This design was run with modified .lib files in place of the original ASAP7 PDK's. Gate delays, capacitances and power were changed (see the excerpt below), so these are not the results of the original ASAP7. The PDK's .lef, .gds and wire RC files are unchanged.

==> src/rtl/slow_clk_monitor.sv <==
// Samples a slow clock into the clk domain, emits edge pulses, measures half-periods and
// tracks lock/loss. Define SLOW_MON_GLITCH_FILTER_EN to ignore edges shorter than MIN_HALF.
module slow_clk_monitor #(
    parameter int unsigned CNT_W         = 27,
    parameter int unsigned EXPECTED_HALF = 10000000,
    parameter int unsigned TOL           = 1000,
    parameter int unsigned LOCK_COUNT    = 4,
    parameter int unsigned TIMEOUT       = 20000000,
    parameter int unsigned MIN_HALF      = 1000
) (
    input  logic             clk,
    input  logic             reset,
    input  logic             slow_clk_in,
    output logic             rise_pulse,
    output logic             fall_pulse,
    output logic [CNT_W-1:0] half_period,
    output logic             period_valid,
    output logic             locked,
    output logic             lost
);

    localparam int unsigned MW = (LOCK_COUNT < 2) ? 1 : $clog2(LOCK_COUNT + 1);
    localparam logic [CNT_W:0] RANGE_LO =
        (EXPECTED_HALF > TOL) ? (CNT_W+1)'(EXPECTED_HALF - TOL) : '0;
    localparam logic [CNT_W:0] RANGE_HI  = (CNT_W+1)'(EXPECTED_HALF + TOL);
    localparam logic [CNT_W:0] TIMEOUT_V = (CNT_W+1)'(TIMEOUT);
    localparam logic [MW-1:0]  LOCK_V    = MW'(LOCK_COUNT);

    typedef enum logic [1:0] {StIdle, StMeasure, StLost} state_e;

    state_e           state_q, state_d;
    logic             s0_q, s1_q, s2_q;
    logic [CNT_W-1:0] half_cnt_q, half_cnt_d;
    logic [MW-1:0]    match_q, match_d;
    logic             rise_d, fall_d, pv_d, locked_d, lost_d;
    logic [CNT_W-1:0] half_period_d;

    logic             edge_det, accept, in_range, timeout;
    logic [CNT_W:0]   cnt_inc;

    assign edge_det = s1_q ^ s2_q;
    assign cnt_inc  = {1'b0, half_cnt_q} + (CNT_W+1)'(1);
    assign in_range = (cnt_inc >= RANGE_LO) && (cnt_inc <= RANGE_HI);

`ifdef SLOW_MON_GLITCH_FILTER_EN
    localparam logic [CNT_W:0] MIN_V = (CNT_W+1)'(MIN_HALF);
    // Edges arriving too soon after the last accepted one are treated as glitches.
    assign accept = edge_det && !((state_q == StMeasure) && (cnt_inc < MIN_V));
`else
    logic unused_min_half;
    assign unused_min_half = ^MIN_HALF;
    assign accept = edge_det;
`endif

    // A coincident accepted edge always beats the timeout.
    assign timeout = !accept && (cnt_inc == TIMEOUT_V);

    always_comb begin
        state_d       = state_q;
        half_cnt_d    = (half_cnt_q == {CNT_W{1'b1}}) ? half_cnt_q : cnt_inc[CNT_W-1:0];
        match_d       = match_q;
        rise_d        = 1'b0;
        fall_d        = 1'b0;
        pv_d          = 1'b0;
        half_period_d = half_period;
        locked_d      = locked;
        lost_d        = lost;

        if (accept) begin
            half_cnt_d = '0;
            rise_d     = s1_q;
            fall_d     = ~s1_q;
        end

        case (state_q)
            StIdle: begin
                if (accept) begin
                    state_d = StMeasure;
                end else if (timeout) begin
                    state_d  = StLost;
                    lost_d   = 1'b1;
                    locked_d = 1'b0;
                    match_d  = '0;
                end
            end
            StMeasure: begin
                if (accept) begin
                    half_period_d = cnt_inc[CNT_W] ? half_cnt_q : cnt_inc[CNT_W-1:0];
                    pv_d          = 1'b1;
                    if (in_range) begin
                        if (match_q != LOCK_V) begin
                            match_d = match_q + MW'(1);
                        end
                        locked_d = (match_d == LOCK_V);
                    end else begin
                        match_d  = '0;
                        locked_d = 1'b0;
                    end
                end else if (timeout) begin
                    state_d  = StLost;
                    lost_d   = 1'b1;
                    locked_d = 1'b0;
                    match_d  = '0;
                end
            end
            StLost: begin
                if (accept) begin
                    state_d = StMeasure;
                    lost_d  = 1'b0;
                end
            end
            default: state_d = StIdle;
        endcase
    end

    always_ff @(posedge clk or posedge reset) begin
        if (reset) begin
            state_q      <= StIdle;
            s0_q         <= 1'b0;
            s1_q         <= 1'b0;
            s2_q         <= 1'b0;
            half_cnt_q   <= '0;
            match_q      <= '0;
            rise_pulse   <= 1'b0;
            fall_pulse   <= 1'b0;
            half_period  <= '0;
            period_valid <= 1'b0;
            locked       <= 1'b0;
            lost         <= 1'b0;
        end else begin
            state_q      <= state_d;
            s0_q         <= slow_clk_in;
            s1_q         <= s0_q;
            s2_q         <= s1_q;
            half_cnt_q   <= half_cnt_d;
            match_q      <= match_d;
            rise_pulse   <= rise_d;
            fall_pulse   <= fall_d;
            half_period  <= half_period_d;
            period_valid <= pv_d;
            locked       <= locked_d;
            lost         <= lost_d;
        end
    end

endmodule

==> config.mk <==
export PLATFORM = asap7
export DESIGN_NAME = slow_clk_monitor
export DESIGN_NICKNAME = d
export VERILOG_FILES = /design/src/rtl/slow_clk_monitor.sv
export SDC_FILE = /design/constraint.sdc
export NUM_CORES = 1
export LEC_CHECK = 0
export ABC_AREA = 1
export BC_NLDM_LIB_FILES = /design/modified/asap7sc7p5t_AO_RVT_FF_nldm_211120.lib /design/modified/asap7sc7p5t_INVBUF_RVT_FF_nldm_220122.lib /design/modified/asap7sc7p5t_OA_RVT_FF_nldm_211120.lib /design/modified/asap7sc7p5t_SIMPLE_RVT_FF_nldm_211120.lib /design/modified/asap7sc7p5t_SEQ_RVT_FF_nldm_220123.lib
export BUFFER_PORTS_ARGS = -buffer_cell BUFx2_ASAP7_75t_R
export CELL_PAD_IN_SITES_DETAIL_PLACEMENT = 1
export CELL_PAD_IN_SITES_GLOBAL_PLACEMENT = 1
export CORE_AREA = 1.2 1.2 13.2 13.4
export CORNER = BC
export DETAILED_ROUTE_END_ITERATION = 8
export DIE_AREA = 0 0 14.4 14.6
export HOLD_SLACK_MARGIN = 12.0
export PLACE_DENSITY = 0.86
export SYNTH_ARGS = -nofsm -noshare
export SYNTH_HDL_FRONTEND = slang
export SYNTH_SLANG_ARGS = --single-unit
==> constraint.sdc <==
# times in ps, capacitances in fF
create_clock -name clk -period 515 [get_ports clk]
set_clock_uncertainty 5 [all_clocks]
set_input_delay 103 -clock clk [delete_from_list [all_inputs] [get_ports clk]]
set_output_delay 103 -clock clk [all_outputs]
set_load 2 [all_outputs]
==> asap7_excerpts/config.mk <==
# Some lines of asap7/config.mk
# A value set with ?= is a default, which the design's own settings replace.
export DONT_USE_CELLS          = *x1p*_ASAP7* *xp*_ASAP7*
export DONT_USE_CELLS          += SDF* ICG*
export IO_PLACER_H             ?= M4
export IO_PLACER_V             ?= M5
export PLACE_DENSITY ?= 0.60
export MIN_ROUTING_LAYER       ?= M2
export MIN_CLK_ROUTING_LAYER   ?= M4
export MAX_ROUTING_LAYER       ?= M7
==> asap7_excerpts/tech.lef <==
# Some lines of asap7/lef/asap7_tech_1x_201209.lef
LAYER M1
  TYPE ROUTING ;
  DIRECTION VERTICAL ;
  PITCH 0.036 ;
  WIDTH 0.018 ;
END M1
LAYER M2
  TYPE ROUTING ;
  DIRECTION HORIZONTAL ;
  WIDTH 0.018 ;
  PITCH 0.045 0.036 ;
END M2
LAYER M3
  TYPE ROUTING ;
  DIRECTION VERTICAL ;
  PITCH 0.036 ;
  WIDTH 0.018 ;
END M3
LAYER M4
  TYPE ROUTING ;
  DIRECTION HORIZONTAL ;
  PITCH 0.048 ;
  WIDTH 0.024 ;
END M4
LAYER M5
  TYPE ROUTING ;
  DIRECTION VERTICAL ;
  PITCH 0.048 ;
  WIDTH 0.024 ;
END M5
LAYER M6
  TYPE ROUTING ;
  DIRECTION HORIZONTAL ;
  PITCH 0.064 ;
  WIDTH 0.032 ;
END M6
LAYER M7
  TYPE ROUTING ;
  DIRECTION VERTICAL ;
  PITCH 0.064 ;
  WIDTH 0.032 ;
  TYPE ROUTING ;
  DIRECTION VERTICAL ;
END M7
# Some lines of asap7/lef/asap7sc7p5t_28_R_1x_220121a.lef
SITE asap7sc7p5t
  CLASS CORE ;
  SIZE 0.054 BY 0.270 ;
END asap7sc7p5t
==> asap7_excerpts/setRC.tcl <==
# Some lines of asap7/setRC.tcl
# kohm/um and fF/um, for estimates until the routed wires are extracted.
set_layer_rc -layer M2 -resistance 4.62311E-02 -capacitance 1.84542E-01
set_layer_rc -layer M3 -resistance 3.63251E-02 -capacitance 1.53955E-01
set_layer_rc -layer M4 -resistance 2.03083E-02 -capacitance 1.89434E-01
set_layer_rc -layer M5 -resistance 1.93005E-02 -capacitance 1.71593E-01
set_layer_rc -layer M6 -resistance 1.18619E-02 -capacitance 1.76146E-01
set_layer_rc -layer M7 -resistance 1.25311E-02 -capacitance 1.47030E-01
set_wire_rc -signal -resistance 3.23151E-02 -capacitance 1.73323E-01
set_wire_rc -clock -resistance 5.13971E-02 -capacitance 1.44549E-01
==> asap7_excerpts/modified/cells.lib <==
/* modified .lib: these are not the original PDK's values */
/* Excerpt of the modified library that the flow read. It holds, for a selection of cell families,
   the type with the most total area after synthesis (run 1). It also covers part of the worst setup
   path after layout (run 1). Delay tables are given for some arcs of that path, cut to the rows and
   columns near its slews and loads. Further tables are examples, with their first few index points
   only. Units and nominal conditions, the same in each file, are given once. Other cells,
   attributes and tables are omitted. */
/* /design/modified/asap7sc7p5t_AO_RVT_FF_nldm_211120.lib (modified) */
library (asap7sc7p5t_AO_RVT_FF_nldm_211120) {
  delay_model : table_lookup;
  capacitive_load_unit (1,ff);
  leakage_power_unit : "1pW";
  time_unit : "1ps";
  voltage_unit : "1V";
  input_threshold_pct_fall : 50;
  input_threshold_pct_rise : 50;
  nom_voltage : 0.77;
  output_threshold_pct_fall : 50;
  output_threshold_pct_rise : 50;
  slew_lower_threshold_pct_fall : 10;
  slew_lower_threshold_pct_rise : 10;
  slew_upper_threshold_pct_fall : 90;
  slew_upper_threshold_pct_rise : 90;
  lu_table_template (delay_template_7x7_x1) {
    variable_1 : input_net_transition;
    variable_2 : total_output_net_capacitance;
  }
  cell (AOI21x1_ASAP7_75t_R) {
    area : 0.11664;
    pin (Y) {
      direction : output;
      function : "(!A1 * !B) + (!A2 * !B)";
      timing () {
        related_pin : "A2";
        timing_sense : negative_unate;
        timing_type : combinational;
        cell_rise (delay_template_7x7_x1) {
          index_1 ("20, 40");
          index_2 ("1.44, 2.88, 5.76");
          values ( \
            "12.7651, 16.7629, 24.143", \
            "15.8286, 20.4805, 28.7235" \
          );
        }
      }
    }
    pin (A1) {
      direction : input;
      capacitance : 1.7481;
    }
    pin (A2) {
      direction : input;
      capacitance : 1.53658;
    }
    pin (B) {
      direction : input;
      capacitance : 1.75068;
    }
  }
  cell (AOI22x1_ASAP7_75t_R) {
    area : 0.1458;
    leakage_power () {
      value : 101.843;
    }
    pin (Y) {
      direction : output;
      function : "(!A1 * !B1) + (!A1 * !B2) + (!A2 * !B1) + (!A2 * !B2)";
    }
    pin (A1) {
      direction : input;
      capacitance : 1.69046;
    }
    pin (A2) {
      direction : input;
      capacitance : 1.88229;
    }
    pin (B1) {
      direction : input;
      capacitance : 1.5555;
    }
    pin (B2) {
      direction : input;
      capacitance : 1.76047;
    }
  }
}
/* /design/modified/asap7sc7p5t_INVBUF_RVT_FF_nldm_220122.lib (modified) */
library (asap7sc7p5t_INVBUF_RVT_FF_nldm_211120) {
  lu_table_template (delay_template_7x7_x1) {
    variable_1 : input_net_transition;
    variable_2 : total_output_net_capacitance;
  }
  power_lut_template (power_template_7x7_x1) {
    variable_1 : input_transition_time;
    variable_2 : total_output_net_capacitance;
  }
  cell (BUFx2_ASAP7_75t_R) {
    area : 0.0729;
    leakage_power () {
      value : 148.733;
    }
    pin (Y) {
      direction : output;
      function : "A";
      timing () {
        related_pin : "A";
        timing_sense : positive_unate;
        timing_type : combinational;
        cell_rise (delay_template_7x7_x1) {
          index_1 ("5, 10");
          index_2 ("1.44, 2.88");
          values ( \
            "13.988, 16.5089", \
            "15.6688, 18.1833" \
          );
        }
      }
    }
    pin (A) {
      direction : input;
      capacitance : 0.703991;
    }
  }
  cell (INVx1_ASAP7_75t_R) {
    area : 0.04374;
    leakage_power () {
      value : 32.29;
    }
    pin (Y) {
      direction : output;
      function : "!A";
      timing () {
        related_pin : "A";
        timing_sense : negative_unate;
        timing_type : combinational;
        cell_fall (delay_template_7x7_x1) {
          index_1 ("20, 40");
          index_2 ("1.44, 2.88");
          values ( \
            "11.481, 16.2256", \
            "14.7089, 21.1246" \
          );
        }
      }
      internal_power () {
        related_pin : "A";
        rise_power (power_template_7x7_x1) {
          index_1 ("5, 10, 20");
          index_2 ("0.72, 1.44, 2.88");
          values ( \
            "0.110841, 0.114156, 0.116876", \
            "0.106721, 0.108716, 0.110735", \
            "0.10816, 0.10894, 0.10959" \
          );
        }
      }
    }
    pin (A) {
      direction : input;
      capacitance : 0.724739;
    }
  }
}
/* /design/modified/asap7sc7p5t_OA_RVT_FF_nldm_211120.lib (modified) */
library (asap7sc7p5t_OA_RVT_FF_nldm_211120) {
  lu_table_template (delay_template_7x7_x1) {
    variable_1 : input_net_transition;
    variable_2 : total_output_net_capacitance;
  }
  cell (OA22x2_ASAP7_75t_R) {
    area : 0.1458;
    leakage_power () {
      value : 146.564;
    }
    pin (Y) {
      direction : output;
      function : "(A1 * B1) + (A1 * B2) + (A2 * B1) + (A2 * B2)";
      timing () {
        related_pin : "A1";
        timing_sense : positive_unate;
        timing_type : combinational;
        cell_rise (delay_template_7x7_x1) {
          index_1 ("5, 10");
          index_2 ("1.44, 2.88, 5.76");
          values ( \
            "21.6323, 24.8966, 30.5961", \
            "23.3521, 26.6528, 32.3041" \
          );
        }
      }
    }
    pin (A1) {
      direction : input;
      capacitance : 0.806274;
    }
    pin (A2) {
      direction : input;
      capacitance : 0.85746;
    }
    pin (B1) {
      direction : input;
      capacitance : 0.743428;
    }
    pin (B2) {
      direction : input;
      capacitance : 0.816032;
    }
  }
}
/* /design/modified/asap7sc7p5t_SIMPLE_RVT_FF_nldm_211120.lib (modified) */
library (asap7sc7p5t_SIMPLE_RVT_FF_nldm_250407) {
  lu_table_template (delay_template_7x7) {
    variable_1 : input_net_transition;
    variable_2 : total_output_net_capacitance;
  }
  power_lut_template (power_template_7x7) {
    variable_1 : input_transition_time;
    variable_2 : total_output_net_capacitance;
  }
  cell (AND3x1_ASAP7_75t_R) {
    area : 0.08748;
    cell_leakage_power : 111.554;
    leakage_power () {
      value : 111.554;
    }
    pin (Y) {
      direction : output;
      function : "(A * B * C)";
      timing () {
        related_pin : "A";
        timing_sense : positive_unate;
        timing_type : combinational;
        cell_rise (delay_template_7x7) {
          index_1 ("5, 10, 20");
          index_2 ("0.72, 1.44");
          values ( \
            "25.8154, 30.011", \
            "27.8734, 32.0458", \
            "31.953, 36.1472" \
          );
        }
      }
    }
    pin (A) {
      direction : input;
      capacitance : 0.627189;
    }
    pin (B) {
      direction : input;
      capacitance : 0.587949;
    }
    pin (C) {
      direction : input;
      capacitance : 0.6196;
    }
  }
  cell (NAND2x1_ASAP7_75t_R) {
    area : 0.08748;
    cell_leakage_power : 77.4042;
    leakage_power () {
      value : 77.4042;
    }
    pin (Y) {
      direction : output;
      function : "(!A) + (!B)";
    }
    pin (A) {
      direction : input;
      capacitance : 1.12214;
    }
    pin (B) {
      direction : input;
      capacitance : 1.12377;
    }
  }
  cell (NAND2x2_ASAP7_75t_R) {
    area : 0.1458;
    pin (Y) {
      direction : output;
      function : "(!A) + (!B)";
      timing () {
        related_pin : "A";
        timing_sense : negative_unate;
        timing_type : combinational;
        cell_rise (delay_template_7x7) {
          index_1 ("10, 20, 40");
          index_2 ("5.76, 11.52, 23.04");
          values ( \
            "20.8351, 31.3396, 52.1602", \
            "25.523, 36.0604, 56.9213", \
            "33.8154, 45.5831, 66.4768" \
          );
        }
      }
    }
    pin (A) {
      direction : input;
      capacitance : 2.18305;
    }
    pin (B) {
      direction : input;
      capacitance : 2.31063;
    }
  }
  cell (NOR2x1_ASAP7_75t_R) {
    area : 0.08748;
    cell_leakage_power : 49.084;
    leakage_power () {
      value : 49.084;
    }
    pin (Y) {
      direction : output;
      function : "(!A * !B)";
      internal_power () {
        related_pin : "B";
        rise_power (power_template_7x7) {
          index_1 ("5, 10, 20");
          index_2 ("0.72, 1.44, 2.88");
          values ( \
            "0.559466, 0.572395, 0.582794", \
            "0.545091, 0.555813, 0.569943", \
            "0.542551, 0.547991, 0.557003" \
          );
        }
      }
    }
    pin (A) {
      direction : input;
      capacitance : 1.14391;
    }
    pin (B) {
      direction : input;
      capacitance : 1.1594;
    }
  }
  cell (NOR3x1_ASAP7_75t_R) {
    area : 0.16038;
    pin (Y) {
      direction : output;
      function : "(!A * !B * !C)";
      timing () {
        related_pin : "A";
        timing_sense : negative_unate;
        timing_type : combinational;
        cell_fall (delay_template_7x7) {
          index_1 ("5, 10, 20");
          index_2 ("2.88, 5.76");
          values ( \
            "12.102, 18.9359", \
            "13.5747, 20.4699", \
            "16.6124, 23.555" \
          );
        }
      }
    }
    pin (A) {
      direction : input;
      capacitance : 1.50699;
    }
    pin (B) {
      direction : input;
      capacitance : 1.46631;
    }
    pin (C) {
      direction : input;
      capacitance : 1.42506;
    }
  }
  cell (OR2x2_ASAP7_75t_R) {
    area : 0.08748;
    pin (Y) {
      direction : output;
      function : "(A) + (B)";
      timing () {
        related_pin : "A";
        timing_sense : positive_unate;
        timing_type : combinational;
        cell_rise (delay_template_7x7) {
          index_1 ("40, 80, 160");
          index_2 ("1.44, 2.88");
          values ( \
            "22.1264, 24.4261", \
            "27.5882, 30.0104", \
            "34.7139, 37.3479" \
          );
        }
      }
    }
    pin (A) {
      direction : input;
      capacitance : 0.729131;
    }
    pin (B) {
      direction : input;
      capacitance : 0.726493;
    }
  }
  cell (OR4x1_ASAP7_75t_R) {
    area : 0.10206;
    cell_leakage_power : 80.5823;
    leakage_power () {
      value : 80.5823;
    }
    pin (Y) {
      direction : output;
      function : "(A) + (B) + (C) + (D)";
    }
    pin (A) {
      direction : input;
      capacitance : 0.834301;
    }
    pin (B) {
      direction : input;
      capacitance : 0.779329;
    }
    pin (C) {
      direction : input;
      capacitance : 0.777664;
    }
    pin (D) {
      direction : input;
      capacitance : 0.800663;
    }
  }
  cell (TIEHIx1_ASAP7_75t_R) {
    area : 0.04374;
    cell_leakage_power : 1.02052;
    leakage_power () {
      value : 1.02052;
    }
    pin (H) {
      direction : output;
      function : "1";
    }
  }
  cell (XNOR2x2_ASAP7_75t_R) {
    area : 0.16038;
    cell_leakage_power : 152.821;
    leakage_power () {
      value : 152.821;
    }
    pin (Y) {
      direction : output;
      function : "(A * B) + (!A * !B)";
      timing () {
        related_pin : "A";
        timing_sense : non_unate;
        timing_type : combinational;
        cell_rise (delay_template_7x7) {
          index_1 ("5, 10");
          index_2 ("1.44, 2.88, 5.76");
          values ( \
            "23.4309, 25.9931, 30.5931", \
            "24.7365, 27.3048, 31.9001" \
          );
        }
      }
    }
    pin (A) {
      direction : input;
      capacitance : 1.58007;
    }
    pin (B) {
      direction : input;
      capacitance : 1.48094;
    }
  }
}
/* /design/modified/asap7sc7p5t_SEQ_RVT_FF_nldm_220123.lib (modified) */
library (asap7sc7p5t_SEQ_RVT_FF_nldm_220123) {
  lu_table_template (delay_template_7x7) {
    variable_1 : input_net_transition;
    variable_2 : total_output_net_capacitance;
  }
  power_lut_template (passive_power_template_7x1) {
    variable_1 : input_transition_time;
  }
  cell (DFFASRHQNx1_ASAP7_75t_R) {
    area : 0.37908;
    leakage_power () {
      value : 257.406;
    }
    pin (QN) {
      direction : output;
      function : "IQN";
      timing () {
        related_pin : "CLK";
        timing_sense : non_unate;
        timing_type : rising_edge;
        cell_rise (delay_template_7x7) {
          index_1 ("10, 20");
          index_2 ("2.88, 5.76, 11.52");
          values ( \
            "82.2734, 98.9162, 127.296", \
            "86.9307, 103.579, 131.948" \
          );
        }
      }
    }
    pin (CLK) {
      direction : input;
      capacitance : 0.573593;
      internal_power () {
        when : "(!D * !RESETN * !SETN * !QN)";
        rise_power (passive_power_template_7x1) {
          index_1 ("5, 10");
          values ( \
            "0.277635, 0.273618" \
          );
        }
      }
    }
    pin (D) {
      direction : input;
      capacitance : 0.710709;
    }
    pin (RESETN) {
      direction : input;
      capacitance : 0.915316;
    }
    pin (SETN) {
      direction : input;
      capacitance : 1.32748;
    }
    ff (IQN,IQNN) {
      clear : "!SETN";
      clocked_on : "CLK";
      next_state : "!D";
      preset : "!RESETN";
    }
  }
}
# results with the modified .lib
### After elaboration in Yosys (flattened, before gate mapping)

Index checks and enable logic that the tools add are counted.
Widths: inputs -> output; s select.

| operators by class | value |
|---|---|
| $add $sub $neg | 2 |
| $lt $le $gt $ge | 2 |
| eq/ne operators | 12 |
| muxes and demuxes | 30 |
| bitwise logic cells | 2 |
| reductions and logical operators | 11 |

Operators with widths:

| kind | number |
|---|---|
| $mux 27 | 3 |
| $add 27x1->28 const B | 1 |
| $eq 28x25->1 const B | 1 |
| $ge 28x24->1 const B | 1 |
| $le 28x24->1 const B | 1 |
| $eq 27x27->1 const B | 1 |
| $mux 3 | 8 |
| $mux 1 | 11 |
| $ne 2x2->1 const B | 5 |
| $mux 2 | 4 |
| $pmux 2 s3 | 1 |
| $pmux 3 s2 | 1 |
| $reduce_and 2->1 | 3 |
| $pmux 1 s2 | 2 |
| $reduce_and 4->1 | 1 |
| $reduce_bool 2->1 | 2 |
| $add 3x1->3 const B | 1 |
| $eq 3x3->1 const B | 1 |
| $ne 3x3->1 const B | 1 |
| $eq 2x1->1 const B | 1 |
| $eq 2x2->1 const B | 1 |
| $logic_and 1x1->1 | 2 |
| $logic_not 2->1 | 1 |
| $ne 2x1->1 const B | 1 |
| other kinds (4) | 4 |

| storage, ports and cells | value |
|---|---|
| flip-flop bits (word level) | 67 |
| input port bits | 3 |
| output and inout bits | 32 |
| logic and storage cells | 71 |

### Logic depth before layout (Yosys ltp)

Gate-level depths: netlist (run 1).

| depth | value |
|---|---|
| word-level depth | 10 |
| mapped depth | 17 |
| mapped depth without buffers | 17 |

### Least setup slack after synthesis (run 1)

Ideal clock, no wire load.

| timing | value |
|---|---|
| path kind | reg2reg |
| from | reg half_cnt_q[0] |
| to | reg match_q[2] |
| setup time | 25.4 ps |
| arrival time | 365.1 ps |
| required time | 484.6 ps |
| setup slack | 119.5 ps |
| cell stages (with the launch flop) | 16 |
| buffers on the path | 0 |
| period minus slack after synthesis | 395.5 ps |
| cells stage by stage | DFFASRHQNx1 -> NOR2x2 -> NAND2x2 -> NOR2x2 -> NOR2x2 -> NOR2x2 -> INVx3 -> NOR2x1 -> NAND2x1 -> NOR3x1 -> NAND2x1 -> NOR2x1 -> AOI21x1 -> NOR2x2 -> NOR2x1 -> AO31x2 |

| on the way | value |
|---|---|
| longest elaborated chain between the ends | 6 |
| elaborated cells on any way between the ends | 11 |
| those cells by class | add/sub: 1; order compare: 2; eq/ne: 1; mux: 5; reduce/logical: 2 |

RTL lines:

| item | RTL line | RTL |
|---|---|---|
| start: declaration | 33 | `logic [CNT_W-1:0] half_cnt_q, half_cnt_d;` |
| start signal: assignment | 135 | `half_cnt_q <= half_cnt_d;` |
| $add 27x1->28 (*) | 42 | `assign cnt_inc = {1'b0, half_cnt_q} + (CNT_W+1)'(1);` |
| $ge 28x24->1 (tied with other cells) | 43 | `assign in_range = (cnt_inc >= RANGE_LO) && (cnt_inc <= RANGE_HI);` |
| $logic_and 1x1->1, on equally long branches | 43, 56 |  |
| $mux 3, on equally long branches (2 in a row) | n/a |  |
| $pmux 3 s2 (*) | 75 | `case (state_q)` |
| end signal: assignment | 136 | `match_q <= match_d;` |
| end: declaration | 34 | `logic [MW-1:0] match_q, match_d;` |

Every way passes the cells marked *; elsewhere a longest branch is shown, timed or not. The select of a mux whose other input is x is not followed.
A chain may end at the register's enable or synchronous reset.

### Worst setup path after layout (run 1)

| timing | value |
|---|---|
| from | reg half_cnt_q[0] |
| to | reg locked |

| on the way | value |
|---|---|
| longest elaborated chain between the ends | 6 |
| elaborated cells on any way between the ends | 11 |
| those cells by class | add/sub: 1; order compare: 2; eq/ne: 1; mux: 5; reduce/logical: 2 |

RTL lines:

| item | RTL line | RTL |
|---|---|---|
| $add 27x1->28 (*) | 42 |  |
| $ge 28x24->1 (tied with other cells) | 43 |  |
| $logic_and 1x1->1, on equally long branches | 43, 56 |  |
| $mux 1, on equally long branches (2 in a row) | n/a |  |
| $pmux 1 s2 (*) | 75 |  |
| end signal: assignment | 141 | `locked <= locked_d;` |
| end: declaration | 18 | `output logic locked,` |

Marked as above.

### The excerpt's cells in the synthesized netlist (run 1)

Instances and area:

| cell | number | area (sq um) |
|---|---|---|
| DFFASRHQNx1 | 67 | 25.398 |
| NOR2x1 | 76 | 6.648 |
| INVx1 | 107 | 4.680 |
| NOR3x1 | 19 | 3.047 |
| AOI22x1 | 19 | 2.770 |
| NAND2x1 | 29 | 2.537 |
| AOI21x1 | 17 | 1.983 |
| OA22x2 | 8 | 1.166 |
| NAND2x2 | 7 | 1.021 |
| OR4x1 | 10 | 1.021 |
| XNOR2x2 | 5 | 0.802 |
| BUFx2 | 7 | 0.510 |
| AND3x1 | 4 | 0.350 |
| OR2x2 | 4 | 0.350 |
| TIEHIx1 | 1 | 0.044 |
| types not in the excerpt (16) | 87 | 10.614 |
| total | 467 | 62.942 |

### Cell delays on the worst setup path of the routed design (run 1)

Extracted parasitics: loads include the wires, and delays are computed at the effective capacitance, not at the whole load.

| launch | value |
|---|---|
| path kind | reg2reg |
| clock arrival at the launching flip-flop | 53.6 ps |

Arc by arc:

| cell | pins | transitions | input wire delay (ps) | input slew (ps) | load capacitance (fF) | arc delay (ps) | arrival at the output (ps) |
|---|---|---|---|---|---|---|---|
| DFFASRHQNx1 | CLK->QN | rise->rise | 0.0 | 18.7 | 7.35 | 110.6 | 164.3 |
| NOR2x2 | A->Y | rise->fall | 0.5 | 93.3 | 6.20 | 30.6 | 195.3 |
| NAND2x2 | A->Y | fall->rise | 0.5 | 36.9 | 13.95 | 47.8 | 243.6 |
| OR2x2 | A->Y | rise->rise | 1.0 | 70.8 | 1.71 | 26.7 | 271.3 |
| NOR3x1 | A->Y | rise->fall | 0.2 | 9.9 | 4.12 | 15.9 | 287.4 |
| AOI21x1 | A2->Y | fall->rise | 1.2 | 39.3 | 2.52 | 19.1 | 307.7 |
| NOR2x2 | B->Y | rise->fall | 0.2 | 24.5 | 6.02 | 16.8 | 324.8 |
| NOR2x2 | B->Y | fall->rise | 0.6 | 22.0 | 4.04 | 13.9 | 339.3 |
| INVx1 | A->Y | rise->fall | 0.6 | 20.6 | 1.68 | 12.3 | 352.1 |
| NOR3x1 | A->Y | fall->rise | 0.2 | 15.4 | 4.98 | 20.5 | 372.8 |
| AOI21x1 | A1->Y | rise->fall | 1.0 | 36.7 | 2.77 | 18.2 | 392.0 |
| INVx1 | A->Y | fall->rise | 0.2 | 23.2 | 1.39 | 13.5 | 405.6 |
| NOR2x1 | B->Y | rise->fall | 0.1 | 16.3 | 2.30 | 12.8 | 418.6 |
| NOR2x2 | A->Y | fall->rise | 0.2 | 17.1 | 5.99 | 15.0 | 433.8 |
| AO31x2 | A2->Y | rise->rise | 1.7 | 24.4 | 0.77 | 18.1 | 453.6 |

| end of the path | value |
|---|---|
| arrival time | 453.6 ps |
| required time | 543.6 ps |
| setup slack | 90.0 ps |

# results with the modified .lib
==> results of run 1 <==
[path summary, 6_finish.rpt]
kind                                               end  slack, ps  cells past startpoint
setup / recovery                    locked$_DFFE_PP0P_         90                     14
hold / removal                          s0_q$_DFF_PP0_         32                      1
setup reg to reg                    locked$_DFFE_PP0P_         90                     14
hold reg to reg                         s1_q$_DFF_PP0_         49                      1
max in group asynchronous  half_period[20]$_DFFE_PP0P_        339                      3
min in group asynchronous             lost$_DFFE_PP0P_         62                      2
[critical path, delay by kind of cell, from the launching register on]
family,cells,cell delay (ps)
AO/OA/AOI/OAI,3,55
AND/OR/NAND/NOR,9,200
flip-flops,1,111
buffers and inverters,2,26
[kinds of logic (layout without fill, tap and decap cells)]
group,after synthesis,count (layout)
other,1,67
AND/OR/NAND/NOR,177,177
buffers and inverters,124,166
AO/OA/AOI/OAI,88,88
XOR/XNOR,10,10
flip-flops,67,67
[Yosys cell counts]
library cell / instances / area share [%]
OA21x2: 11 / 1.8
DFFASRHQNx1: 67 / 40
OA211x2: 1 / 0.19
AND3x1: 4 / 0.56
XNOR2x2: 5 / 1.3
INVx2: 4 / 0.37
OA22x2: 8 / 1.9
AO21x1: 24 / 3.3
OR2x2: 4 / 0.56
OR3x1: 5 / 0.69
NOR2x2: 12 / 2.8
AOI22x1: 19 / 4.4
OAI21x1: 4 / 0.74
NAND3x1: 2 / 0.51
AO31x2: 4 / 1.5
BUFx3: 4 / 0.56
INVx3: 2 / 0.23
NOR3x2: 5 / 2.3
OR3x2: 1 / 0.16
NOR3x1: 19 / 4.8
AOI21x1: 17 / 3.2
OR4x1: 10 / 1.6
AND4x1: 1 / 0.16
NAND2x1: 29 / 4.0
BUFx2: 7 / 0.81
INVx1: 107 / 7.4
XOR2x2: 5 / 1.3
TIEHIx1: 1 / 0.069
AND2x2: 2 / 0.28
NAND2x2: 7 / 1.6
NOR2x1: 76 / 11
[through the flow]
step           hold WS (ps)  util [%]  std cells  cell area, µm²
6_report               31.7      50.8        663            72.0
5_1_grt                27.3      50.8        663            72.0
3_5_place_dp           48.6      49.6        648            70.4
4_1_cts                30.1      50.8        663            72.0
2_1_floorplan          47.2         -        533            65.8
3_3_place_gp           47.9      49.6        648            70.4
[state kept, by name, indices dropped and copies added (netlist names), 2 cells and up]
name	flops
half_period	27
state_q	2
match_q	3
half_cnt_q	27
[routing by layer]
layer / vias up / wire length [µm] / part of all wire (%) / global-route usage (%)
M7: - / 0 / 0 / 0
M6: 0 / 0 / 0 / 0
M5: 0 / 42 / 3.3 / 2.76
M4: 43 / 94 / 7.3 / 1.99
M3: 180 / 674 / 52 / 16.7
M2: 2380 / 472 / 37 / 16.9
M1: 1592 / - / - / -
[cell type report]
cell class	instances	area [µm²]	share of cell area (%)
Clock buffer	12	1.34	1.86
Multi-Input combinational cell	275	31.6	43.9
Clock inverter	3	0.277	0.385
Tap cell	88	2.57	3.56
Inverter	113	5.07	7.05
Sequential cell	67	25.4	35.3
Tie cell	67	2.93	4.07
Timing Repair Buffer	38	2.83	3.93
[power groups by stage]
stage / logic [µW] / registers [µW] / clock network, µW
2_1_floorplan: 49.0 / 135 / 0
3_3_place_gp: 64.7 / 136 / 0
3_5_place_dp: 65.4 / 137 / 0
4_1_cts: 65.7 / 133 / 144
5_1_grt: 69.2 / 134 / 151
6_report: 65.0 / 133 / 142
==> out/results.tsv, run 1 <==
stage	metric	value	unit
synthesis	Cells after Synth	467	
placed_design	Final Wtd Congestion	0.605	
clock_network	clock sink count	67	
final_layout	commonest non-fill, non-tap cells in the layout	INVx1, NOR2x1, DFFASRHQNx1, TIEHIx1, BUFx2	
power_and_ir_drop	Power Density	4720	nW/µm²
sta	setup TNS	0	ps
global_routing	largest net degree at the start of global routing	47	
sta	transition time of the tightest slew-check pin	184	ps
floorplanning	Die Ht	14.6	µm
clock_network	CTS-repair resized insts	0	
power_and_ir_drop	PnR Total Power	340	µW
detailed_routing	antenna viol nets, final	0	
sta	final setup fails	0	
floorplanning	std cell rows	44	
synthesis	XOR/XNOR Fraction of Synth Area	2.55	%
global_routing	number of global-route vias before repair	4176	
detailed_routing	initial DRC count	95	
critical_path	kind of critical path	reg -> reg	
floorplanning	initial core utilization	44.4	%
worst_hold_path	HP Start	slow_clk_in	
synthesis	Synth Warn #	1	
critical_path	r2r startpoint	half_cnt_q[0]$_DFFE_PP0P_	
floorplanning	Die X-Extent	14.4	µm
final_layout	Layout fillers	1004	
global_routing	GRT Total Usage	7.90	%
synthesis	post-synthesis sequential area ratio	40.4	%
global_routing	first-pass GRT wire length	2080	µm
critical_path	Worst Setup End Kind	flip-flop	
sta	Slew headroom	42.5	%
power_and_ir_drop	sequential power share	39.1	%
critical_path	crit path launch type	flip-flop	
critical_path	Worst Path Required	544	ps
critical_path	Worst Path Arrival	454	ps
final_layout	Final nets	574	
clock_network	CTS Root Cell	BUFx4	
power_and_ir_drop	combinational share of power	19.1	%
power_and_ir_drop	sw frac	39.8	%
placed_design	HPWL Detailed	1010	µm
flow_run	max-cap violation count	0	
final_layout	n_diodes	0	
sta	FMAX	2350	MHz
clock_network	setup repair bufs after CTS	0	
power_and_ir_drop	Clk pwr share	41.8	%
synthesis	post-synthesis simple-gate area fraction	30.7	%
clock_network	Worst-path clk slew	20	ps
synthesis	Adder-Cell Fraction of Synth Area	0	%
critical_path	CP max-delay cell	DFFASRHQNx1	
detailed_routing	DRT Wirelength	1280	µm
sta	Worst Slack Setup Final	90.0	ps
critical_path	crit-path max cell delay	111	ps
sta	crit path time final	425	ps
sta	Final Hold Fails	0	
clock_network	cts hold-fix bufs	0	
power_and_ir_drop	internal power	205	µW
critical_path	Crit. Startpoint	half_cnt_q[0]$_DFFE_PP0P_	
floorplanning	CORE AREA	142	µm²
final_layout	layout cell share with drive strength beyond 1	21.7	%
critical_path	maximum fanout along the worst path	8	
synthesis	Yosys cell types	31	
sta	Final Max Slew Viols	0	
final_layout	most common cell after layout, fill and taps aside	INVx1	
synthesis	synthesized area	62.9	µm²
synthesis	Mean Syn Cell Area	0.135	µm²
detailed_routing	DR vias/cell	6.33	
clock_network	TritonCTS buffer count	9	
clock_network	H-tree levels	3	
power_and_ir_drop	Psw	136	µW
clock_network	Skew-Pair Late Insertion Delay	54	ps
placed_design	PortBufs	34	
critical_path	most frequent CP cell	NOR2x2	
power_and_ir_drop	Leak	0.0381	µW
outcome	outcome	complete, no violations	
detailed_routing	1st-pass router iterations	4	
global_routing	gr ovfl total	0	
clock_network	CTS tree	done	
worst_hold_path	Hold Path Class	in -> reg	
floorplanning	total I/O pin count	35	
sta	fin crit share	82.5	%
final_layout	Synth-to-Final Area Change	14.4	%
clock_network	clk buf depth	2	
detailed_routing	routed len/inst	1.94	µm
sta	RSZ-0062 raised after global routing	false	
critical_path	critical path, cell by cell	NOR2x2 > NAND2x2 > OR2x2 > NOR3x1 > AOI21x1 > NOR2x2 > NOR2x2 > INVx1 > NOR3x1 > AOI21x1 > INVx1 > NOR2x1 > NOR2x2 > AO31x2	
synthesis	compound-gate portion of the synthesized area	16.9	%
synthesis	#FFs+latches synth	67	
detailed_routing	# DRC	0	
power_and_ir_drop	Peak VDD IR	0.00149	V
placed_design	DP Worst Slack	95.8	ps
floorplanning	die area	210	µm²
synthesis	main combinational cell family by area after synthesis	simple AND/OR/NAND/NOR gates	
detailed_routing	Vias	4195	
(Power assumes the default switching activity.)
==> inputs of run 2 (changes only) <==
ABC_AREA = 0   (was 1)
CORE_AREA = 1.2 1.2 12.2 12.4   (was 1.2 1.2 13.2 13.4)
DIE_AREA = 0 0 13.4 13.6   (was 0 0 14.4 14.6)
clock period = 425 ps   (was 515 ps; I/O delays follow)
# results with the modified .lib
==> out/results.tsv, run 2 <==
stage	metric	value	unit	change
synthesis	predominant post-synthesis flop cell	DFFASRHQNx1		
sta	fin crit share	98.1	%	+16 points
sta	crit path time final	417	ps	-8.08 ps
final_layout	layout cell share with drive strength beyond 1	33.8	%	+12 points
power_and_ir_drop	Power Density	6630	nW/µm²	+40%
critical_path	Worst Path Required	463	ps	-81 ps
worst_hold_path	Hold Path Class	in -> reg		
detailed_routing	antenna viol nets, final	0		unchanged
detailed_routing	Vias	3610		-14%
clock_network	Skew-Pair Late Insertion Delay	54	ps	about the same
critical_path	R2R Setup Slk	8	ps	-82 ps
power_and_ir_drop	Leak	0.0419	µW	+10%
synthesis	post-synthesis sequential area ratio	47.8	%	+7.4 points
detailed_routing	1st-pass router iterations	4		unchanged
clock_network	CTS Root Cell	BUFx4		
synthesis	most frequent cells after synthesis	DFFASRHQNx1, INVx1, AOI22x1		
outcome	outcome	complete, no violations		
placed_design	dpl cells	530		-18%
detailed_routing	DR vias/cell	6.60		+4.3%
sta	FMAX	2400	MHz	+1.9%
critical_path	Crit. Startpoint	half_cnt_q[1]$_DFFE_PP0P_		
detailed_routing	DRT Wirelength	1090	µm	-15%
critical_path	R2R depth	9		-5
sta	RSZ-0062 raised after global routing	false		
sta	final setup fails	0		unchanged
worst_hold_path	hold path depth	2		+1
synthesis	#FFs+latches synth	67		unchanged
clock_network	clock sink count	67		unchanged
final_layout	top flop regs	half_cnt_q: 27 flops, half_period: 27 flops, match_q: 3 flops		
critical_path	Worst Setup End Kind	flip-flop		
critical_path	crit path launch type	flip-flop		
synthesis	Cells after Synth	335		-28%
synthesis	top cell type's share of synthesized area	47.8	%	+7.4 points
critical_path	r2r startpoint	half_cnt_q[1]$_DFFE_PP0P_		
sta	hold_ws	29.3	ps	-2.40 ps
placed_design	dpl cell area	62.2	µm²	-12%
global_routing	gr ovfl total	0		unchanged
floorplanning	Die Ht	13.6	µm	-6.8%
synthesis	Yosys cell types	35		+13%
critical_path	Reg-to-Reg End	match_q[0]$_DFFE_PP0P_		
synthesis	Area contributors post-synth	DFFASRHQNx1, AOI22x1, XNOR2x2		
global_routing	number of global-route vias before repair	3473		-17%
detailed_routing	initial DRC count	66		-31%
floorplanning	Die X-Extent	13.4	µm	-6.9%
sta	Final Hold Fails	0		unchanged
floorplanning	die area	182	µm²	-13%
critical_path	kind of critical path	reg -> reg		
final_layout	Final nets	466		-19%
clock_network	H-tree levels	3		unchanged
global_routing	first-pass GRT wire length	1750	µm	-16%
final_layout	n_diodes	0		unchanged
final_layout	post-layout util	54.4	%	+3.6 points
final_layout	non-filler cells, final	547		-17%
final_layout	Synth-to-Final Area Change	20.6	%	
final_layout	commonest non-fill, non-tap cells in the layout	DFFASRHQNx1, TIEHIx1, INVx1, BUFx2, BUFx3		
placed_design	Final Wtd Congestion	0.563		-6.9%
placed_design	PortBufs	34		unchanged
synthesis	Mean Syn Cell Area	0.159	µm²	+18%
critical_path	Worst Path Arrival	455	ps	about the same
synthesis	Synth Warn #	1		unchanged
floorplanning	total I/O pin count	35		unchanged
floorplanning	CORE AREA	118	µm²	-17%
power_and_ir_drop	Peak VDD IR	0.00412	V	+180%
clock_network	clk buf depth	2		unchanged
detailed_routing	# DRC	0		unchanged
final_layout	finished layout cell area	64.1	µm²	-11%
flow_run	max-cap violation count	0		unchanged
clock_network	Worst-path clk slew	19	ps	about the same
worst_hold_path	WHS Endpoint	s0_q$_DFF_PP0_		
sta	transition time of the tightest slew-check pin	242	ps	+58.5 ps
synthesis	most common cell in the synthesized netlist	DFFASRHQNx1		
floorplanning	std cell rows	40		-9.1%
global_routing	largest net degree at the start of global routing	59		+26%
synthesis	largest area contributor in the netlist	DFFASRHQNx1		
floorplanning	initial core utilization	45.1	%	+0.72 points
sta	setup TNS	0	ps	unchanged
global_routing	GRT Total Usage	7.57	%	-0.33 points
clock_network	CTS tree	done		
synthesis	Synth async-reset ratio	100	%	unchanged
sta	Final Max Slew Viols	0		unchanged
worst_hold_path	HP Start	slow_clk_in		
placed_design	HPWL Detailed	825	µm	-18%
critical_path	maximum fanout along the worst path	6		-2
sta	Slew headroom	24.3	%	-18 points
detailed_routing	routed len/inst	1.99	µm	+2.9%
clock_network	TritonCTS buffer count	9		unchanged
synthesis	synthesized area	53.1	µm²	-16%
==> run 2: layout make-up <==
cell class / instances / area [µm²]
fillers: 809 / 53.7
well taps: 80 / 2.33
clock buffers: 14 / 1.60
repair buffers: 66 / 5.38
multi-input cells: 205 / 24.3
clock inverters: 1 / 0.0729
inverters: 47 / 2.07
tie cells: 67 / 2.93
flip-flops and latches: 67 / 25.4
==> run 2: timing repair <==
action / CTS / global route
gates resized for setup: 0 / 2
hold buffers: 0 / 1
setup endpoints to repair: 0 / 3
hold endpoints to repair: 0 / 1
setup buffers: 0 / 1
==> run 2: power breakdown <==
part / internal, µW / switching, µW
combinational: 26.9 / 59.0
sequential: 149 / 13.8
clock: 88.0 / 88.9
total: 264 / 162
==> run 2: cell families (layout without fill, tap and decap cells) <==
family	count (synthesis)	count (layout)	share of synthesized area (%)
other cells	1	67	0.0823
flops	67	67	47.8
xor+xnor	28	28	8.45
simple gates	88	88	17.0
buf+inv	62	128	6.42
compound gates	89	89	20.3
==> run 2: worst max-delay path: stages (launching register included) <==
cell         delay [ps]
DFFASRHQNx1          79
OR5x2                53
OR4x2                40
OR3x4                39
XOR2x2               34
AND4x1               37
AND5x2               48
OA21x2               34
AND2x4               27
AOI21x1               7
==> run 2: how the worst max path moves through the flow <==
stage                                   endpoint  slack (ps)
after floorplan           match_q[0]$_DFFE_PP0P_         -17
after global placement    match_q[0]$_DFFE_PP0P_          15
after detailed placement  match_q[0]$_DFFE_PP0P_           8
after CTS                 match_q[0]$_DFFE_PP0P_           3
after global routing      match_q[0]$_DFFE_PP0P_         0.3
final                     match_q[0]$_DFFE_PP0P_           8
==> run 2: routing by layer <==
metal / wire length [µm] / track usage, %
M2: 400 / 16.5
M3: 586 / 16.0
M4: 78 / 2.13
M5: 24 / 2.09
M6: 0 / 0
M7: 0 / 0
==> run 2: per-stage QoR <==
stage | setup WS (ps) | total power [µW]
floorplan | -17.2 | 228
global placement | 14.7 | 251
detailed placement | 7.71 | 252
CTS | 3.20 | 428
global route | 0.313 | 442
finish | 8.05 | 425
==> inputs of run 3 (changes only) <==
CTS_CLUSTER_DIAMETER = 30   (was unset)
clock period = 480 ps   (was 425 ps; I/O delays follow)
# results with the modified .lib
==> out/results.tsv, run 3 (synthesized netlist as in run 2, its figures left out) <==
stage	metric	value	unit	change
outcome	outcome	complete, no violations		
detailed_routing	routed len/inst	2.00	µm	+0.18%
global_routing	number of global-route vias before repair	3438		-1.0%
sta	Slew headroom	35.4	%	+11 points
sta	setup TNS	0	ps	unchanged
sta	crit path time final	451	ps	+34.5 ps
critical_path	R2R depth	9		unchanged
sta	fin crit share	94.0	%	-4.1 points
clock_network	clock sink count	67		unchanged
detailed_routing	Vias	3507		-2.9%
floorplanning	total I/O pin count	35		unchanged
clock_network	H-tree levels	3		unchanged
clock_network	Worst-path clk slew	20	ps	about the same
clock_network	clk buf depth	2		unchanged
power_and_ir_drop	Power Density	6060	nW/µm²	-8.7%
final_layout	Final nets	449		-3.6%
detailed_routing	M4 WL post-DR	77	µm	-1.3%
critical_path	kind of critical path	reg -> reg		
floorplanning	Die X-Extent	13.4	µm	unchanged
detailed_routing	initial DRC count	100		+52%
final_layout	n_diodes	0		unchanged
placed_design	Final Wtd Congestion	0.561		-0.41%
detailed_routing	1st-pass router iterations	3		-1
worst_hold_path	hold path depth	1		-1
final_layout	commonest non-fill, non-tap cells in the layout	DFFASRHQNx1, TIEHIx1, INVx1, BUFx2, AOI22x1		
floorplanning	CORE AREA	118	µm²	unchanged
detailed_routing	M2 Wirelength	405	µm	+1.3%
sta	final setup fails	0		unchanged
clock_network	TritonCTS buffer count	9		unchanged
final_layout	post-layout util	53.1	%	-1.3 points
final_layout	top flop regs	half_cnt_q: 27 flops, half_period: 27 flops, match_q: 3 flops		
placed_design	DP Worst Slack	36.1	ps	+28.4 ps
clock_network	CTS-repair resized insts	0		unchanged
critical_path	delay-heaviest family, CP	simple AND/OR/NAND/NOR gates		
detailed_routing	DR WL M3	546	µm	-6.8%
global_routing	first-pass GRT wire length	1740	µm	-0.29%
sta	Worst Slack Setup Final	28.6	ps	+20.5 ps
critical_path	critical path buffer and inverter count	0		unchanged
global_routing	GRT Total Usage	7.52	%	-0.053 points
global_routing	largest net degree at the start of global routing	53		-10%
floorplanning	die area	182	µm²	unchanged
final_layout	layout cell share with drive strength beyond 1	31.0	%	-2.8 points
power_and_ir_drop	Leak	0.0373	µW	-11%
critical_path	R2R Setup Slk	29	ps	+21 ps
sta	Final Max Slew Viols	0		unchanged
critical_path	Worst Setup End Kind	flip-flop		
detailed_routing	DR vias/cell	6.60		about the same
detailed_routing	DRT Wirelength	1060	µm	-2.8%
detailed_routing	antenna viol nets, final	0		unchanged
floorplanning	std cell rows	40		unchanged
critical_path	crit path launch type	flip-flop		
worst_hold_path	Hold Path Class	in -> reg		
global_routing	gr ovfl total	0		unchanged
critical_path	Worst path depth	9		unchanged
critical_path	Worst Path Arrival	490	ps	+36 ps
sta	transition time of the tightest slew-check pin	207	ps	-35.5 ps
power_and_ir_drop	Peak VDD IR	0.00288	V	-30%
sta	Final Hold Fails	0		unchanged
clock_network	CTS tree	done		
detailed_routing	# DRC	0		unchanged
critical_path	critical path, cell by cell	OR5x1 > OR4x2 > OR3x4 > XOR2x2 > AND4x1 > AND5x2 > OA21x2 > AND2x4 > AOI21x1		
critical_path	Worst Path Required	519	ps	+56 ps
final_layout	Layout fillers	791		-2.2%
critical_path	CP max-delay cell	DFFASRHQNx1		
clock_network	setup repair bufs after CTS	0		unchanged
critical_path	crit-path max cell delay	79	ps	about the same
floorplanning	Die Ht	13.6	µm	unchanged
sta	RSZ-0062 raised after global routing	false		
placed_design	HPWL Detailed	792	µm	-3.9%
placed_design	dpl cell area	60.8	µm²	-2.3%
clock_network	Skew-Pair Late Insertion Delay	54	ps	about the same
critical_path	maximum fanout along the worst path	11		+5
clock_network	CTS Root Cell	BUFx4		
flow_run	max-cap violation count	0		unchanged
sta	FMAX	2220	MHz	-7.6%
final_layout	Synth-to-Final Area Change	17.8	%	
placed_design	PortBufs	34		unchanged
final_layout	finished layout cell area	62.6	µm²	-2.4%
floorplanning	initial core utilization	45.1	%	unchanged
clock_network	cts hold-fix bufs	0		unchanged
-- run 3: worst reg2reg max path, stage by stage, from the launching register on --
cell and delay [ps]:
DFFASRHQNx1 79, OR5x1 67, OR4x2 50, OR3x4 40, XOR2x2 34, AND4x1 37
AND5x2 54, OA21x2 38, AND2x4 30, AOI21x1 7
-- run 3: power breakdown --
| group | total (µW) | internal [µW] | switching, µW | leakage [µW] |
|---|---|---|---|---|
| Combinational | 75.1 | 23.5 | 51.6 | 0.0254 |
| Clock | 160 | 74.7 | 85.6 | 0.00220 |
| Sequential | 144 | 131 | 12.1 | 0.00977 |
-- run 3: per-stage QoR --
| step | power (µW) | hold slack, ps | instances |
|---|---|---|---|
| 5_1_grt | 394 | 21.5 | 531 |
| 4_1_cts | 383 | 22.6 | 531 |
| 3_3_place_gp | 222 | 47.8 | 515 |
| 6_report | 379 | 24.8 | 531 |
| 2_1_floorplan | 202 | 47.2 | 401 |
| 3_5_place_dp | 223 | 47.8 | 515 |
-- run 3: final timing paths --
check	start	to
worst min-delay path	slow_clk_in	s0_q$_DFF_PP0_
max in group asynchronous	reset	half_cnt_q[19]$_DFFE_PP0P_
worst max register to register	half_cnt_q[4]$_DFFE_PP0P_	match_q[0]$_DFFE_PP0P_
min in group asynchronous	reset	s1_q$_DFF_PP0_
worst max-delay path	half_cnt_q[4]$_DFFE_PP0P_	match_q[0]$_DFFE_PP0P_
worst min register to register	s0_q$_DFF_PP0_	s1_q$_DFF_PP0_
-- run 3: cell type report --
type,instances,area [µm²],share of cell area (%)
clock buffer,13,1.52,2.42
clock inverter,3,0.248,0.396
inverter,47,2.07,3.31
multi-input combinational,205,24.3,38.8
sequential,67,25.4,40.6
tap,80,2.33,3.73
tie,67,2.93,4.68
timing repair buffer,49,3.79,6.06
-- run 3: per-layer routing --
metal  global-route usage, %  vias to the layer above  share of wire, %
M7                         0                        -                 0
M1                         -                     1298                 -
M5                      2.27                        0               2.8
M2                      17.2                     1999                38
M4                      2.07                       28               7.3
M6                         0                        0                 0
M3                      15.2                      182                52
